===== src/rtl/commit_trace_unit.sv =====
// Commit/trace producer: captures each retired instruction as a normalised record, buffers it
// in a small FIFO for the trace sink, and tracks cycle/instret counts and end-of-test draining.
module commit_trace_unit #(
    parameter int unsigned XLEN       = 32,
    parameter int unsigned DEPTH      = 8,
    parameter int unsigned OP_W       = 6,
    parameter logic [31:0] HALT_INSTR = 32'h0000006f
) (
    input  logic            clk,
    input  logic            rstn,
    input  logic            wb_valid_i,
    input  logic [XLEN-1:0] wb_pc_i,
    input  logic [31:0]     wb_instr_i,
    input  logic [4:0]      wb_rd_i,
    input  logic [XLEN-1:0] wb_rd_data_i,
    input  logic            wb_rf_we_i,
    input  logic            wb_mem_re_i,
    input  logic            wb_mem_we_i,
    input  logic [XLEN-1:0] wb_mem_addr_i,
    input  logic [XLEN-1:0] wb_mem_wdata_i,
    input  logic [OP_W-1:0] wb_op_i,
    output logic            stall_o,
    output logic            trace_valid_o,
    input  logic            trace_ready_i,
    output logic [XLEN-1:0] trace_pc_o,
    output logic [31:0]     trace_instr_o,
    output logic [4:0]      trace_rd_o,
    output logic [XLEN-1:0] trace_rd_data_o,
    output logic [XLEN-1:0] trace_mem_addr_o,
    output logic [XLEN-1:0] trace_mem_wdata_o,
    output logic [OP_W-1:0] trace_op_o,
    output logic            trace_rf_we_o,
    output logic            trace_mem_re_o,
    output logic            trace_mem_we_o,
    output logic [63:0]     cycle_count_o,
    output logic [63:0]     instret_o,
    output logic            halted_o
);

    localparam int unsigned PTR_W = $clog2(DEPTH);
    localparam int unsigned CNT_W = PTR_W + 1;

    typedef struct packed {
        logic [XLEN-1:0] pc;
        logic [31:0]     instr;
        logic [4:0]      rd;
        logic [XLEN-1:0] rd_data;
        logic            rf_we;
        logic            mem_re;
        logic            mem_we;
        logic [XLEN-1:0] mem_addr;
        logic [XLEN-1:0] mem_wdata;
        logic [OP_W-1:0] op;
    } rec_t;

    typedef enum logic [1:0] {StRun, StDrain, StHalted} state_e;

    state_e           state_q;
    logic [PTR_W-1:0] wptr_q;
    logic [PTR_W-1:0] rptr_q;
    logic [CNT_W-1:0] count_q;
    logic [63:0]      cycle_q;
    logic [63:0]      instret_q;
    logic             halted_q;
    rec_t             mem_q [DEPTH];

    rec_t rec_d;
    rec_t head;
    logic push;
    logic pop;
    logic kill_rd;

    assign trace_valid_o = (count_q != '0);
    // No push-through: a full FIFO stalls even if the head is popped this cycle.
    assign stall_o       = (count_q == CNT_W'(DEPTH)) || (state_q != StRun);
    assign push          = wb_valid_i && !stall_o;
    assign pop           = trace_valid_o && trace_ready_i;

    // Normalise at push so the sink never sees stale or meaningless fields.
    always_comb begin
        rec_d           = '0;
        kill_rd         = wb_mem_we_i || !wb_rf_we_i || (wb_rd_i == 5'd0);
        rec_d.pc        = wb_pc_i;
        rec_d.instr     = wb_instr_i;
        rec_d.op        = wb_op_i;
        rec_d.mem_we    = wb_mem_we_i;
        rec_d.mem_re    = wb_mem_re_i && !wb_mem_we_i;
        rec_d.rf_we     = !kill_rd;
        rec_d.rd        = kill_rd ? 5'd0 : wb_rd_i;
        rec_d.rd_data   = kill_rd ? '0 : wb_rd_data_i;
        rec_d.mem_addr  = (wb_mem_re_i || wb_mem_we_i) ? wb_mem_addr_i : '0;
        rec_d.mem_wdata = wb_mem_we_i ? wb_mem_wdata_i : '0;
    end

    always_comb begin
        head = '0;
        if (trace_valid_o) begin
            head = mem_q[rptr_q];
        end
    end

    assign trace_pc_o        = head.pc;
    assign trace_instr_o     = head.instr;
    assign trace_rd_o        = head.rd;
    assign trace_rd_data_o   = head.rd_data;
    assign trace_rf_we_o     = head.rf_we;
    assign trace_mem_re_o    = head.mem_re;
    assign trace_mem_we_o    = head.mem_we;
    assign trace_mem_addr_o  = head.mem_addr;
    assign trace_mem_wdata_o = head.mem_wdata;
    assign trace_op_o        = head.op;
    assign cycle_count_o     = cycle_q;
    assign instret_o         = instret_q;
    assign halted_o          = halted_q;

    // Storage needs no reset: the head is masked while the FIFO is empty.
    always_ff @(posedge clk) begin
        if (push) begin
            mem_q[wptr_q] <= rec_d;
        end
    end

    always_ff @(posedge clk) begin
        if (!rstn) begin
            state_q   <= StRun;
            wptr_q    <= '0;
            rptr_q    <= '0;
            count_q   <= '0;
            cycle_q   <= '0;
            instret_q <= '0;
            halted_q  <= 1'b0;
        end else begin
            if (push) begin
                wptr_q <= wptr_q + PTR_W'(1);
            end
            if (pop) begin
                rptr_q <= rptr_q + PTR_W'(1);
            end
            case ({push, pop})
                2'b10:   count_q <= count_q + CNT_W'(1);
                2'b01:   count_q <= count_q - CNT_W'(1);
                default: count_q <= count_q;
            endcase

            case (state_q)
                StRun: begin
                    if (push && (wb_instr_i == HALT_INSTR)) begin
                        state_q <= StDrain;
                    end
                end
                StDrain: begin
                    if (count_q == '0) begin
                        state_q  <= StHalted;
                        halted_q <= 1'b1;
                    end
                end
                StHalted: state_q <= StHalted;
                default:  state_q <= StRun;
            endcase

            if ((state_q != StHalted) && (cycle_q != '1)) begin
                cycle_q <= cycle_q + 64'd1;
            end
            if (push && (wb_pc_i != '0) && (instret_q != '1)) begin
                instret_q <= instret_q + 64'd1;
            end
        end
    end

endmodule


===== config.mk =====
export PLATFORM = ihp-sg13g2
export DESIGN_NAME = commit_trace_unit
export DESIGN_NICKNAME = d
export VERILOG_FILES = /design/src/rtl/commit_trace_unit.sv
export SDC_FILE = /design/constraint.sdc
export NUM_CORES = 2
export LEC_CHECK = 0
export ABC_AREA = 1
export BUFFER_PORTS_ARGS = -buffer_cell sg13g2_buf_2
export CAP_MARGIN = 40
export CORE_UTILIZATION = 60
export DETAILED_ROUTE_END_ITERATION = 10
export GPL_TIMING_DRIVEN = 0
export PLACE_DENSITY_LB_ADDON = 0.15
export RECOVER_POWER = 50
export SLEW_MARGIN = 0
export SYNTH_ARGS = -nofsm -noshare
export SYNTH_HDL_FRONTEND = slang
export SYNTH_SLANG_ARGS = --single-unit

===== constraint.sdc =====
create_clock -name clk -period 2.3 [get_ports clk]
set_input_delay 0.115 -clock clk [delete_from_list [all_inputs] [get_ports clk]]
set_output_delay 0.115 -clock clk [all_outputs]
set_load 0.01 [all_outputs]

===== ihp-sg13g2_excerpts/config.mk =====
# From ihp-sg13g2/config.mk (excerpt)
# A value set with ?= is a default, which the design's own settings replace.
export DONT_USE_CELLS += \
sg13g2_lgcp_1 \
sg13g2_sighold \
sg13g2_slgcp_1 \
sg13g2_dfrbp_2
export IO_PLACER_V ?= Metal2
export IO_PLACER_H ?= Metal3
export MIN_ROUTING_LAYER    ?= Metal2
export MAX_ROUTING_LAYER    ?= Metal5

===== ihp-sg13g2_excerpts/tech.lef =====
# From ihp-sg13g2/lef/sg13g2_tech.lef (excerpt)
LAYER Metal2
  TYPE ROUTING ;
  DIRECTION VERTICAL ;
  PITCH 0.48 ;
  WIDTH 0.20 ;
END Metal2
LAYER Metal3
  TYPE ROUTING ;
  DIRECTION HORIZONTAL ;
  PITCH 0.42 ;
  WIDTH 0.20 ;
END Metal3
LAYER Metal4
  TYPE ROUTING ;
  DIRECTION VERTICAL ;
  PITCH 0.48 ;
  WIDTH 0.20 ;
END Metal4
LAYER Metal5
  TYPE ROUTING ;
  DIRECTION HORIZONTAL ;
  PITCH 0.42 ;
  WIDTH 0.20 ;
END Metal5
# From ihp-sg13g2/lef/sg13g2_stdcell.lef (excerpt)
SITE CoreSite
  CLASS CORE ;
  SIZE 0.48 BY 3.78 ;
END CoreSite

===== ihp-sg13g2_excerpts/setRC.tcl =====
# From ihp-sg13g2/setRC.tcl (excerpt)
# kohm/um and pF/um, for estimates until the routed wires are extracted.
set_layer_rc -layer Metal2 -resistance 2.53519E-03 -capacitance 1.69121E-04
set_layer_rc -layer Metal3 -resistance 1.54329E-03 -capacitance 1.82832E-04
set_layer_rc -layer Metal4 -resistance 6.31424E-04 -capacitance 1.66454E-04
set_layer_rc -layer Metal5 -resistance 6.84051E-04 -capacitance 8.57431E-05
set_wire_rc -signal -resistance 2.07259E-03 -capacitance 1.73072E-04
set_wire_rc -clock -resistance 2.48603E-03 -capacitance 1.44812E-04

===== ihp-sg13g2_excerpts/cells.lib =====
/* An excerpt, not the whole library; the values are those that the flow read. It holds, for a
   selection of cell families, the type with the most instances after synthesis. It also covers part
   of the worst setup path after layout. Delay tables are given for some arcs of that path. Further
   tables are examples, with their first few index points only. Other cells, attributes and tables
   are omitted. */
/* ihp-sg13g2/lib/sg13g2_stdcell_typ_1p20V_25C.lib */
library (sg13g2_stdcell_typ_1p20V_25C) {
  delay_model : table_lookup;
  capacitive_load_unit (1,pf);
  leakage_power_unit : "1pW";
  time_unit : "1ns";
  voltage_unit : "1V";
  input_threshold_pct_fall : 50;
  input_threshold_pct_rise : 50;
  nom_temperature : 25;
  nom_voltage : 1.2;
  output_threshold_pct_fall : 50;
  output_threshold_pct_rise : 50;
  slew_lower_threshold_pct_fall : 20;
  slew_lower_threshold_pct_rise : 20;
  slew_upper_threshold_pct_fall : 80;
  slew_upper_threshold_pct_rise : 80;
  operating_conditions (sg13g2_stdcell_typ_1p20V_25C) {
    process : 1;
    temperature : 25;
    voltage : 1.2;
  }
  lu_table_template (TIMING_DELAY_7x7ds1) {
    variable_1 : input_net_transition;
    variable_2 : total_output_net_capacitance;
  }
  power_lut_template (passive_POWER_7x1ds1) {
    variable_1 : input_transition_time;
  }
  cell (sg13g2_a21oi_1) {
    area : 9.072;
    cell_leakage_power : 114.477;
    pin (Y) {
      direction : "output";
      function : "!((A1*A2)+B1)";
    }
    pin (A1) {
      direction : "input";
      capacitance : 0.00301392;
      rise_capacitance : 0.00298592;
      fall_capacitance : 0.00304192;
    }
    pin (A2) {
      direction : "input";
      capacitance : 0.00304949;
      rise_capacitance : 0.00309582;
      fall_capacitance : 0.00300316;
    }
    pin (B1) {
      direction : "input";
      capacitance : 0.00287829;
      rise_capacitance : 0.0029488;
      fall_capacitance : 0.00280779;
    }
  }
  cell (sg13g2_buf_4) {
    area : 14.5152;
    pin (X) {
      direction : "output";
      function : "A";
      timing () {
        related_pin : "A";
        timing_sense : positive_unate;
        timing_type : combinational;
        cell_fall (TIMING_DELAY_7x7ds1) {
          index_1 ("0.0186, 0.0966, 0.174, 0.3294, 0.6408, 1.263, 2.5074");
          index_2 ("0.001, 0.0936, 0.156, 0.2592, 0.432, 0.72, 1.2");
          values ( \
            "0.0624446, 0.126646, 0.162059, 0.219971, 0.3164, 0.47678, 0.744084", \
            "0.0998451, 0.165055, 0.200625, 0.258456, 0.354944, 0.515315, 0.782426", \
            "0.124525, 0.191821, 0.227359, 0.285247, 0.381483, 0.541902, 0.809068", \
            "0.159644, 0.231784, 0.267445, 0.325087, 0.421314, 0.581694, 0.848629", \
            "0.206049, 0.287523, 0.324136, 0.381138, 0.476863, 0.636349, 0.903047", \
            "0.260422, 0.356317, 0.393672, 0.451581, 0.546171, 0.704788, 0.970741", \
            "0.316414, 0.433542, 0.476436, 0.536923, 0.632485, 0.792146, 1.05667" \
          );
        }
      }
    }
    pin (A) {
      direction : "input";
      capacitance : 0.00370215;
      rise_capacitance : 0.0038592;
      fall_capacitance : 0.00354511;
    }
  }
  cell (sg13g2_dfrbpq_1) {
    area : 48.9888;
    cell_leakage_power : 510.516;
    pin (Q) {
      direction : "output";
      function : "IQ";
    }
    pin (CLK) {
      direction : "input";
      capacitance : 0.00276968;
      rise_capacitance : 0.00296935;
      fall_capacitance : 0.00253673;
      internal_power () {
        rise_power (passive_POWER_7x1ds1) {
          index_1 ("0.0186, 0.0966");
          values ( \
            "0.0110468, 0.0106605" \
          );
        }
      }
    }
    pin (D) {
      direction : "input";
      capacitance : 0.00141962;
      rise_capacitance : 0.00140953;
      fall_capacitance : 0.00142972;
    }
    pin (RESET_B) {
      direction : "input";
      capacitance : 0.00508666;
      rise_capacitance : 0.00509659;
      fall_capacitance : 0.00507838;
    }
    ff (IQ,IQN) {
      clear : "RESET_B'";
      clocked_on : "CLK";
      next_state : "D";
    }
  }
  cell (sg13g2_nand4_1) {
    area : 10.8864;
    pin (Y) {
      direction : "output";
      function : "!(A*B*C*D)";
      timing () {
        related_pin : "C";
        timing_sense : negative_unate;
        timing_type : combinational;
        cell_fall (TIMING_DELAY_7x7ds1) {
          index_1 ("0.0186, 0.0966, 0.174, 0.3294, 0.6408, 1.263, 2.5074");
          index_2 ("0.001, 0.0234, 0.039, 0.0648, 0.108, 0.18, 0.3");
          values ( \
            "0.0791897, 0.257114, 0.379621, 0.581898, 0.920276, 1.48483, 2.42468", \
            "0.10484, 0.287102, 0.410026, 0.612881, 0.951772, 1.51633, 2.45636", \
            "0.122763, 0.31317, 0.436788, 0.639716, 0.978718, 1.5433, 2.48382", \
            "0.149237, 0.359991, 0.487556, 0.692292, 1.03187, 1.59691, 2.53813", \
            "0.184844, 0.43981, 0.57861, 0.793643, 1.13878, 1.70466, 2.64554", \
            "0.231357, 0.56474, 0.728882, 0.968928, 1.3381, 1.91894, 2.86522", \
            "0.305536, 0.750595, 0.96008, 1.24848, 1.67121, 2.30329, 3.28792" \
          );
        }
      }
    }
    pin (A) {
      direction : "input";
      capacitance : 0.00287103;
      rise_capacitance : 0.00290247;
      fall_capacitance : 0.00283958;
    }
    pin (B) {
      direction : "input";
      capacitance : 0.00301034;
      rise_capacitance : 0.00310698;
      fall_capacitance : 0.00291369;
    }
    pin (C) {
      direction : "input";
      capacitance : 0.00302907;
      rise_capacitance : 0.00313842;
      fall_capacitance : 0.00291972;
    }
    pin (D) {
      direction : "input";
      capacitance : 0.00299934;
      rise_capacitance : 0.00312127;
      fall_capacitance : 0.00287742;
    }
  }
  cell (sg13g2_o21ai_1) {
    area : 9.072;
    cell_leakage_power : 126.64;
    pin (Y) {
      direction : "output";
      function : "!((A1+A2)*B1)";
    }
    pin (A1) {
      direction : "input";
      capacitance : 0.00337155;
      rise_capacitance : 0.00346418;
      fall_capacitance : 0.00327892;
    }
    pin (A2) {
      direction : "input";
      capacitance : 0.0033406;
      rise_capacitance : 0.00352754;
      fall_capacitance : 0.00315366;
    }
    pin (B1) {
      direction : "input";
      capacitance : 0.00320963;
      rise_capacitance : 0.00329962;
      fall_capacitance : 0.00311964;
    }
  }
}

# ---- Cells and area after synthesis, for the excerpt's cell types
# lib_cell count total_area_um2
set synth_cell_usage {}
lappend synth_cell_usage {dfrbpq_1 1536 75246.8}
lappend synth_cell_usage {o21ai_1 1307 11857.1}
lappend synth_cell_usage {a21oi_1 1197 10859.2}
lappend synth_cell_usage {nand4_1 30 326.6}
lappend synth_cell_usage {buf_4 18 261.3}
lappend synth_cell_usage {{types not in the excerpt (32)} 4429 35918.5}
lappend synth_cell_usage {total 8517 134469.5}

# ---- Worst setup path after layout, arc by arc
# Extracted parasitics: loads include the wires, and delays are computed at the effective capacitance, not at the whole load.
dict set report layout_launch {
  path_type {register -> register}
  launch_clk_at_ns 0.4242
}
# lib_cell arc edge_in_out wire_delay_in_ns input_slew_ns fanout load_pF arc_delay_ns t_out_ns
set layout_path_arcs {}
lappend layout_path_arcs {dfrbpq_1 CLK->Q rise->rise 0.0000 0.0239 2 0.0094 0.1833 0.6075}
lappend layout_path_arcs {buf_1 A->X rise->rise 0.0001 0.0478 5 0.0208 0.1202 0.7278}
lappend layout_path_arcs {nand4_1 A->Y rise->fall 0.0002 0.0920 2 0.0197 0.2365 0.9645}
lappend layout_path_arcs {nor3_2 A->Y fall->rise 0.0003 0.2440 2 0.0131 0.1770 1.1418}
lappend layout_path_arcs {nand4_1 C->Y rise->fall 0.0002 0.1273 2 0.0103 0.1889 1.3309}
lappend layout_path_arcs {nor2_2 A->Y fall->rise 0.0001 0.1559 5 0.0271 0.1665 1.4975}
lappend layout_path_arcs {nand3_1 C->Y rise->fall 0.0004 0.1350 1 0.0064 0.1265 1.6244}
lappend layout_path_arcs {buf_4 A->X fall->fall 0.0001 0.0965 2 0.0216 0.1140 1.7386}
lappend layout_path_arcs {nand2_2 A->Y fall->rise 0.0008 0.0326 3 0.0230 0.0575 1.7968}
lappend layout_path_arcs {inv_2 A->Y rise->fall 0.0003 0.0722 2 0.0176 0.0556 1.8526}
lappend layout_path_arcs {buf_2 A->X fall->fall 0.0002 0.0414 8 0.0531 0.1404 1.9932}
lappend layout_path_arcs {buf_2 A->X fall->fall 0.0004 0.0901 3 0.0215 0.1221 2.1158}
lappend layout_path_arcs {buf_2 A->X fall->fall 0.0002 0.0461 8 0.0500 0.1390 2.2550}
lappend layout_path_arcs {a21oi_1 A1->Y fall->rise 0.0006 0.0856 1 0.0066 0.1036 2.3591}
lappend layout_path_arcs {nor2b_1 B_N->Y rise->rise 0.0001 0.0997 1 0.0056 0.1331 2.4923}
dict set report layout_capture {
  arrival_ns 2.4924
  t_required_ns 2.5969
  slack_ns 0.1045
}

==> impl_metrics.env <==
export IMPL_gr_total_overflow=0
export IMPL_cp_arrival_ns=2.49
export IMPL_crit_path_start_kind="register"
export IMPL_cts_tree="done"
export IMPL_mostFrequentLayoutCells="tiehi, dfrbpq_1, o21ai_1"
export IMPL_clock_latency_ns=0.43
export IMPL_finalSetupViolations=0
export IMPL_finalMaxSlewViolations=0
export IMPL_areaGrowthSynthToFinish_pct=25.6
export IMPL_clock_root_buffer="buf_16"
export IMPL_ant_nets=0
export IMPL_required_ns=2.60
export IMPL_initial_utilization_pct=60.7
export IMPL_antenna_found_initial=7
export IMPL_fin_area_sq_mm=0.169
export IMPL_htreeDepth=5
export IMPL_nets=11700
export IMPL_via_per_inst=6.03
export IMPL_cts_sinks=1536
export IMPL_cp_end_kind="register"
export IMPL_synth_cell_area_sq_mm=0.134
export IMPL_drive_above_1_share_pct=9.93
export IMPL_cpPeakStageDelay_ns=0.24
export IMPL_numCtsBuffers=241
export IMPL_grt_pass1_vias=67600
export IMPL_die_area_sq_mm=0.258
export IMPL_fp_dieH_um=508
export IMPL_synth_area_per_cell_sq_um=15.8
export IMPL_leakage_nw=4410
export IMPL_cellPowerDensity_mw_per_mm2=456
export IMPL_synthCells=8517
export IMPL_yosys_warnings=1
export IMPL_grt_max_degree=17
export IMPL_drv_fanout=2
export IMPL_grt_usage_pct=17.4
export IMPL_wirelength_um=360000
export IMPL_comb_power_share_pct=13.6
export IMPL_core_area_sq_mm=0.222
export IMPL_synthFlopType="dfrbpq_1"
export IMPL_gp_congestion=0.538
export IMPL_hold_viol=0
export IMPL_clockBufferDepth=4
export IMPL_violations="fanout limit"
export IMPL_clock_skew_ns=0.0133
export IMPL_yosysUniqueCellTypes=37
export IMPL_max_freq_mhz=455
export IMPL_fin_crit_sh_pct=95.5
export IMPL_slowest_stage="nand4_1"
export IMPL_drtPass1Iterations=6
export IMPL_placed_area_sq_mm=0.154
export IMPL_final_setup_tns_ns=0
export IMPL_tap_cells=0
export IMPL_routed_via_count=69500
export IMPL_maxCapViolations=0
export IMPL_finish_utilization_pct=76.2
export IMPL_final_common_cell="tiehi"
export IMPL_tightest_slew_ns=0.543
export IMPL_seq_area_frac_synth_pct=56.0
export IMPL_worstSetupPathType="register to register"
export IMPL_wl_per_cell_um=31.3
export IMPL_row_count=124
export IMPL_status="finished with violations"
export IMPL_io_buffers=480
export IMPL_pwr_share_clk_pct=30.3
export IMPL_cell_internal_pwr_w=0.0610
export IMPL_dieWidth_um=508
export IMPL_clk_pin_slew_ns=0.02
export IMPL_slew_headroom_pct=78.3
export IMPL_drcViolationCount=0
export IMPL_dp_hpwl_um=278000
export IMPL_drt_iter0_markers=5016
export IMPL_p_sw_share_pct=20.8
export IMPL_power_w=0.0771
export IMPL_fin_crit_ns=2.20
export IMPL_grt_pass1_wl_um=523000
export IMPL_critPathMaxFanout=8
export IMPL_path_common_cell="buf_2"
export IMPL_cp_cell_sequence="buf_1 > nand4_1 > nor3_2 > nand4_1 > nor2_2 > nand3_1 > buf_4 > nand2_2 > inv_2 > buf_2 > buf_2 > buf_2 > a21oi_1 > nor2b_1"
export IMPL_p_seq_share_pct=56.2
export IMPL_p_sw_w=0.0160
export IMPL_hold_path_class="primary input to register"
export IMPL_whs_ns=0.0861
export IMPL_peakVddDrop_v=0.0155
export IMPL_grt_setup_unrepaired="yes"
export IMPL_ys_ff_latch=1536
export IMPL_boundaryPins=483
## cells by family after synthesis
kind of cell | Yosys count | share of synthesized area (%)
compound gates | 2752 | 19.1
simple gates | 2354 | 13.6
buf+inv | 1612 | 7.90
flops | 1536 | 56.0
mux | 243 | 3.28
xor+xnor | 19 | 0.205
other cells | 1 | 0.00540
## metrics by stage
step                instances  setup WS (ns)
floorplan               10100          0.445
global placement        10500         -0.745
detailed placement      11100         -0.881
CTS                     11500        -0.0318
global route            11500        -0.0606
finish                  11500          0.105
## critical path: cells and delay by family, from the launching register on
family	cells	cell delay, ns
flops	1	0.18
compound gates	1	0.10
simple gates	7	1.10
buf+inv	6	0.69
## synth_stat cells (2+ instances only)
master	count	share of area, %
dfrbpq_1	1536	56
buf_1	663	3.6
nor3_1	91	0.61
buf_4	18	0.19
nor2_2	13	0.11
buf_16	2	0.067
buf_8	5	0.088
and2_1	9	0.061
mux2_1	243	3.3
xor2_1	2	0.022
a221oi_1	72	0.78
nand2_1	1125	6.1
nand2_2	12	0.097
nand4_1	30	0.24
nor2_1	767	4.1
nor3_2	14	0.17
buf_2	84	0.57
nor2b_2	4	0.038
nor4_1	18	0.15
nor2b_1	96	0.65
inv_2	2	0.011
o21ai_1	1307	8.8
nand3_1	39	0.26
and3_1	7	0.066
a22oi_1	174	1.4
nand2b_1	124	0.84
xnor2_1	17	0.18
a21oi_1	1197	8.1
and4_1	2	0.022
inv_1	837	3.4
## state kept, by name, summed over array words and instances (netlist names), named ones only
signal,flops
instret_o,64
rptr_q,3
cycle_count_o,64
wptr_q,3
count_q,4
mem_q,1392
halted_o,1
state_q,2
## final cells by class
cell class              count  area, sq um
flip-flops and latches   1536        75300
multi-input cells        5368        48800
plain buffers             766         6680
clock buffers             241        10900
repair buffers           1228        11500
inverters                 840         4620
tie cells                1536        11100
diodes                      1         5.44
fillers                  9545        52700
## per-layer routing
metal   global-route usage [%]  up-vias  routed length [um]
Metal4                    2.03       88               29700
Metal5                       0        -                 788
Metal1                       -    33800                   -
Metal2                    40.5    32200              169000
Metal3                    28.2     3410              160000
## timing repair
| action | 4_1_cts | 5_1_grt |
|---|---|---|
| setup buffers | 32 | 28 |
| endpoints found under the setup margin | 1643 | 1234 |
| resized for setup | 280 | 130 |
| pin swaps | 25 | 45 |
| hold buffers | 109 | 0 |
| hold endpoints to repair | 489 | 0 |
## worst paths after layout
check	startpoint	to	slack [ns]	cells past startpoint
setup reg to reg	instret_o[17]	instret_o[14]	0.10	14
setup / recovery	instret_o[17]	instret_o[14]	0.10	14
hold / removal	wb_pc_i[28]	mem_q[6][170]	0.09	3
hold reg to reg	mem_q[3][117]	mem_q[3][117]	0.29	2
## power groups by stage
stage / logic [W] / registers [W] / clock network (W)
after floorplan: 0.00600 / 0.0431 / 0
after global placement: 0.00905 / 0.0433 / 0
after detailed placement: 0.00976 / 0.0435 / 0
after CTS: 0.0101 / 0.0432 / 0.0232
after global routing: 0.0115 / 0.0435 / 0.0242
final: 0.0105 / 0.0433 / 0.0233
(Power assumes the default switching activity.)
